`src/rtl/result_store.sv`:
```
// result_store: captures N MAC lane sums on start and writes them to
// consecutive memory words over Avalon-MM, pulsing done after the last beat.
// Ports:
//   clk, rst        - clock, asynchronous active-high reset
//   start, sum      - capture request and the N unsigned lane sums
//   busy, done      - store in progress, one-cycle completion pulse
//   avm_*           - Avalon-MM write master (address/write/data/be/wait)
module result_store #(
  parameter int N = 8,
  parameter int SUM_W = 24,
  parameter int DATA_W = 32,
  parameter int ADDR_W = 32,
  parameter logic [ADDR_W-1:0] BASE_ADDR = '0
) (
  input  logic                  clk,
  input  logic                  rst,
  input  logic                  start,
  input  logic [SUM_W-1:0]      sum [0:N-1],
  output logic                  busy,
  output logic                  done,
  output logic [ADDR_W-1:0]     avm_address,
  output logic                  avm_write,
  output logic [DATA_W-1:0]     avm_writedata,
  output logic [DATA_W/8-1:0]   avm_byteenable,
  input  logic                  avm_waitrequest
);

  localparam int IW = (N > 1) ? $clog2(N) : 1;
  localparam logic [ADDR_W-1:0] STEP = ADDR_W'(DATA_W / 8);
  localparam logic [IW-1:0] LAST = IW'(N - 1);

  typedef enum logic [1:0] {
    IDLE,
    WRITE,
    FIN
  } state_t;

  state_t           state;
  logic [IW-1:0]    idx;
  logic [IW-1:0]    nidx;
  logic [SUM_W-1:0] snap [0:N-1];
  logic             accept;

  function automatic logic [DATA_W-1:0] zext(
    input logic [SUM_W-1:0] v
  );
    logic [DATA_W-1:0] r;
    r = '0;
    r[SUM_W-1:0] = v;
    return r;
  endfunction

  assign accept = avm_write && !avm_waitrequest;
  assign nidx = idx + 1'b1;
  assign avm_byteenable = '1;

  // Outputs are computed one beat ahead so every
  // avm_* signal comes straight from a flop.
  always_ff @(posedge clk or posedge rst) begin
    if (rst) begin
      state <= IDLE;
      idx <= '0;
      busy <= 1'b0;
      done <= 1'b0;
      avm_write <= 1'b0;
      avm_address <= BASE_ADDR;
      avm_writedata <= '0;
      for (int i = 0; i < N; i++) snap[i] <= '0;
    end else begin
      unique case (state)
        IDLE: begin
          if (start) begin
            for (int i = 0; i < N; i++) snap[i] <= sum[i];
            idx <= '0;
            busy <= 1'b1;
            avm_write <= 1'b1;
            avm_address <= BASE_ADDR;
            avm_writedata <= zext(sum[0]);
            state <= WRITE;
          end
        end
        WRITE: begin
          if (accept) begin
            if (idx == LAST) begin
              avm_write <= 1'b0;
              done <= 1'b1;
              state <= FIN;
            end else begin
              idx <= nidx;
              avm_address <= avm_address + STEP;
              avm_writedata <= zext(snap[nidx]);
            end
          end
        end
        FIN: begin
          done <= 1'b0;
          busy <= 1'b0;
          idx <= '0;
          avm_address <= BASE_ADDR;
          avm_writedata <= '0;
          state <= IDLE;
        end
        default: begin
          busy <= 1'b0;
          done <= 1'b0;
          avm_write <= 1'b0;
          state <= IDLE;
        end
      endcase
    end
  end

endmodule

```
`config.mk`:
```
export PLATFORM = ihp-sg13g2
export DESIGN_NAME = result_store
export DESIGN_NICKNAME = d
export VERILOG_FILES = /design/src/rtl/result_store.sv
export SDC_FILE = /design/constraint.sdc
export NUM_CORES = 1
export LEC_CHECK = 0
export ABC_CLOCK_PERIOD_IN_PS = 11600
export BUFFER_PORTS_ARGS = -buffer_cell sg13g2_buf_4
export CORE_ASPECT_RATIO = 0.6
export CORE_MARGIN = 18
export CORE_UTILIZATION = 59
export CTS_CLUSTER_SIZE = 5
export DETAILED_ROUTE_END_ITERATION = 10
export PLACE_DENSITY = 0.87
export SLEW_MARGIN = 20
export SYNTH_ARGS = -nofsm -noshare
export SYNTH_HDL_FRONTEND = slang
export SYNTH_SLANG_ARGS = --single-unit
```
`constraint.sdc`:
```
create_clock -name clk -period 11.6 [get_ports clk]
set_input_delay 0.58 -clock clk [delete_from_list [all_inputs] [get_ports clk]]
set_output_delay 0.58 -clock clk [all_outputs]
set_load 0.1 [all_outputs]
```
Yosys cells after proc, flatten, opt, wreduce, memory -nomap -nowiden --
Cells that the tools add are included.
Word-level totals: register bits 264, bits in latches 0, memory bits (writable) 0, bits in read-only memories 0, input bits 196, output and inout port bits 71, logic and storage cells 66, memories 0
Cells by class: add/sub/neg operators 2, multipliers 0, div/mod/pow operators 0, magnitude comparators 1, eq/ne operators 7, shifts and indexed selects 0, muxes and demuxes 27, bitwise logic cells 4, reductions and logical operators 10
Operator list (count):
- $mux W32 | 6
- $pmux W32 S3 | 2
- $bmux W24 S3 | 1
- $mux W24 | 2
- $add A32 B3 Y32 const B | 1
- $mux W3 | 3
- $pmux W3 S3 | 1
- $ne A2 B2 Y1 const B | 4
- $reduce_and A4 Y1 | 2
- $mux W2 | 3
- $reduce_and A3 Y1 | 2
- $mux W1 | 5
- $ge A4 B4 Y1 const B | 1
- $not A3 Y4 | 1
- $pmux W1 S2 | 2
- $pmux W2 S2 | 1
- $reduce_and A2 Y1 | 2
- $add A3 B1 Y3 const B | 1
- $eq A3 B3 Y1 const B | 1
- $not A1 Y1 | 3
- $pmux W1 S3 | 1
- $reduce_bool A3 Y1 | 1
- $eq A2 B1 Y1 const B | 1
- $eq A2 B2 Y1 const B | 1
- 3 further kinds | 3

Longest topological paths before layout --
depth after elaboration 8, mapped depth 10

Least setup slack after synthesis --
OpenSTA, ideal clock, no wires.
kind register -> register, start register avm_address[5], end register avm_address[20], arrival 1.388 ns, slack 10.087 ns, cell stages (with the launch flop) 8, path buffers 2, period minus slack after synthesis 1.513 ns, path through dfrbpq_1 > nand4_1 > nor4_2 > o21ai_1 > buf_8 > buf_16 > or3_1 > a21oi_2
Between the ends: word-level cells in the longest chain between the ends 4
RTL lines:
- start, declared | line 21 | output logic [ADDR_W-1:0] avm_address,
- start signal, assigned | line 90 | avm_address <= avm_address + STEP;
- $add A32 B3 Y32 | line 90
- $mux W32 | line 84 | if (idx == LAST) begin
- $mux W32 | line 83 | if (accept) begin
- $pmux W32 S3 | line 70 | unique case (state)
Every way passes these cells. The select of a mux whose other input is x is not followed. A chain may end at the register's enable or synchronous reset.

Worst setup path after layout --
start register state[0], end register snap[19] in the netlist's numbering
Between the ends: word-level cells in the longest chain between the ends 2
RTL lines:
- start, declared | line 38 | state_t state;
- start signal, assigned | line 61 | state <= IDLE;
- start signal, assigned | line 79 | state <= WRITE;
- start signal, assigned | line 87 | state <= FIN;
- $logic_not A2 Y1 | line 70
- $reduce_and A2 Y1 (no line)
- end, declared | line 41 | logic [SUM_W-1:0] snap [0:N-1];
Every way passes these cells.

==> run summary <==
## Run status
* status: completed

## Timing
* RSZ-0062 raised after global routing: no
* number of max-fanout violations in the final report: 0
* final setup violation count: 0
* worst slew slack as a fraction of its limit: 75.5%
* worst clock skew: 0.00966 ns
* hold violation count in the final report: 0
* Tcrit/Tclk final: 22.1%
* worst setup slack after layout: 9.04 ns
* Setup TNS Final: 0 ns
* Worst Max-Slew Pin Slew: 0.615 ns
* fmax: 0.391 GHz
* fin crit period: 2.56 ns
* Final Slew Violations: 0
* hold slack: 0.294 ns

## Floorplan
* top-level I/O count: 267
* well-tap cell count: 0
* std cell rows: 38
* Std-Cell Core Area: 35400 um2
* initial core utilization: 61.0%
* Die Span X: 283 um
* Die Outline Area: 52100 um2
* height of the die: 184 um

## Final layout
* area taken by multi-input logic gates: 7870 um2
* Antenna Diode Count: 0
* commonest non-fill, non-tap cell in the layout: dfrbpq_1
* Net count, final: 1451
* share of layout cells above drive strength 1: 26.0%
* top library cells by usage in the layout, fill and taps aside: 254 x dfrbpq_1, 252 x buf_4, 198 x mux2_1, 111 x buf_1, 56 x buf_16
* area grow syn2layout: 28.8%
* Reg area: 12400 um2
* Final Non-Filler Cells: 1259
* Fill cells: 1191

## Clocking
* Post-CTS Hold Fix Bufs: 0
* master cell of the clock root buffer: buf_8
* TritonCTS Buffers: 60
* post-cts gate resize count: 0
* clock input transition at the sequential cells of the worst setup and hold paths: 0.02 ns
* TritonCTS sink count: 254
* H-Tree Depth: 3
* maximum number of buffers from clock root to sink: 3
* Worst-Skew Late Latency: 0.32 ns
* TritonCTS clock tree: built
* setup fix buffers added after clock tree synthesis: 0

## Detailed routing
* Metal4 routed WL: 1020 um
* sum of Metal3 wire segment lengths after detailed routing: 21000 um
* sum of routed wire segments on Metal2: 24700 um
* Detailed Route WL: 46800 um
* drt wl/cell: 37.2 um
* top routing layer in use: Metal5
* drt drc: 0
* vias after detailed routing: 8384
* remaining antenna violation count after routing: 0
* first-iteration detailed-routing DRC count: 415
* Pre-antenna DRT Iters: 5
* post-DR vias/cell: 6.66

## Pwr
* Worst VDD drop: 1.41 mV
* power density of the placed cells: 84.0 nW/um2
* overall power consumption: 2.34 mW
* leakage dissipation: 750 nW

## Synth
* YS warnings: 1
* ys flop type: dfrbpq_1
* post-synthesis sequential area ratio: 57.6%
* count of distinct cell types in the synthesized netlist: 37
* synthesized instance count: 902
* synthesized cell area: 21600 um2
* per-instance average area after synthesis: 24.0 um2
* number of flip-flops and latches in the synthesized netlist: 254

## Global routing
* GRT Overall Usage: 11.7%
* initial antenna violation count: 0
* grt ovf: 0
* first-pass GRT wire length: 70800 um
* via count of the first global-routing pass: 9026
* pin count of the biggest net entering global routing: 9

## Worst setup path
* endpoint type of the worst setup path: register
* critical path start-end classification: register to register
* data required time at the worst endpoint: 11.79 ns
* top fanout value on the critical path: 8
* CP startpoint kind: register
* endpoint arrival time on the critical path: 2.75 ns

## Place
* count of buffers inserted at the top-level ports: 252
* Inst Count DP: 1193
* gp weighted congestion: 0.563
* pre-CTS setup slack: 8.80 ns
* dpl hpwl: 35300 um

## Worst hold path
* Hold WC Path Type: register to register

## Job
* max_cap viols: 0

==> critical path: stages (launching register included) <==
cell and delay, ns:
dfrbpq_1 0.23, inv_1 0.12, nand2_1 0.12, nor2_1 0.44, buf_1 0.29, buf_1 0.24, buf_1 0.28, buf_1 0.26
buf_1 0.25, mux2_1 0.22
==> path summary, 6_finish.rpt <==
path                                   from               end  slack (ns)  cells past startpoint
max                                state[0]          snap[19]        9.04                      9
min                        avm_writedata[1]  avm_writedata[1]        0.29                      2
max reg2reg                        state[0]          snap[19]        9.04                      9
min reg2reg                avm_writedata[1]  avm_writedata[1]        0.29                      2
max in group asynchronous               rst          snap[50]        9.74                      7
min in group asynchronous               rst         snap[159]        0.64                      2
==> sequential cells by signal, indices dropped and copies added, names as in the netlist <==
signal and cells:
state 2, snap 192, idx 3, busy 1
avm_address 30, avm_writedata 24, avm_write 1, done 1
==> cell type report <==
type	count	area share, %
Tie cell	14	0.365
Sequential cell	254	44.7
Multi-Input combinational cell	525	28.3
Timing Repair Buffer	363	16.0
Clock buffer	65	9.89
Clock inverter	1	0.0196
Inverter	37	0.724
==> synthesized netlist by cell type (3+ instances only) <==
| cell type | n | area [um2] |
|---|---|---|
| or2_1 | 4 | 36.3 |
| mux2_1 | 198 | 3590 |
| xnor2_1 | 7 | 102 |
| a22oi_1 | 54 | 586 |
| buf_1 | 30 | 218 |
| a21oi_1 | 53 | 481 |
| nor2_1 | 25 | 181 |
| buf_2 | 23 | 209 |
| a21o_1 | 3 | 38.1 |
| o21ai_1 | 46 | 417 |
| nand2b_1 | 7 | 63.5 |
| nand3_1 | 12 | 109 |
| inv_1 | 37 | 201 |
| buf_4 | 13 | 189 |
| nand2_1 | 16 | 116 |
| buf_8 | 16 | 377 |
| nand4_1 | 9 | 98.0 |
| nor4_2 | 4 | 87.1 |
| dfrbpq_1 | 254 | 12400 |
| nor2b_1 | 11 | 99.8 |
| mux4_1 | 36 | 1370 |
| and2_1 | 10 | 90.7 |
| or3_1 | 14 | 178 |
==> metal layers <==
| metal | up-vias | global-route usage [%] |
|---|---|---|
| Metal1 | 4194 | - |
| Metal2 | 4006 | 28.8 |
| Metal5 | - | 0 |
| Metal4 | 11 | 0.152 |
| Metal3 | 173 | 18.9 |
==> power by group <==
group          switching (mW)  internal [mW]  total [mW]
clock                   0.309          0.751        1.06
sequential            0.00278           1.19        1.19
combinational          0.0501         0.0386      0.0889
total                   0.362           1.98        2.34
==> kinds of logic after synthesis <==
family,share of synthesized area [%]
xor gates and xnor gates,0.537
muxes,23.0
buffers and inverters,5.95
AOI/OAI and AO/OA,7.31
other,0.0672
and+or+nand+nor,5.57
DFF,57.6
==> per-stage QoR <==
step / util, % / area, um2
2_1_floorplan: - / 21700
3_3_place_gp: 70.8 / 25100
3_5_place_dp: 70.8 / 25100
4_1_cts: 78.5 / 27800
5_1_grt: 78.5 / 27800
6_report: 78.5 / 27800
(Power assumes the default switching activity.)
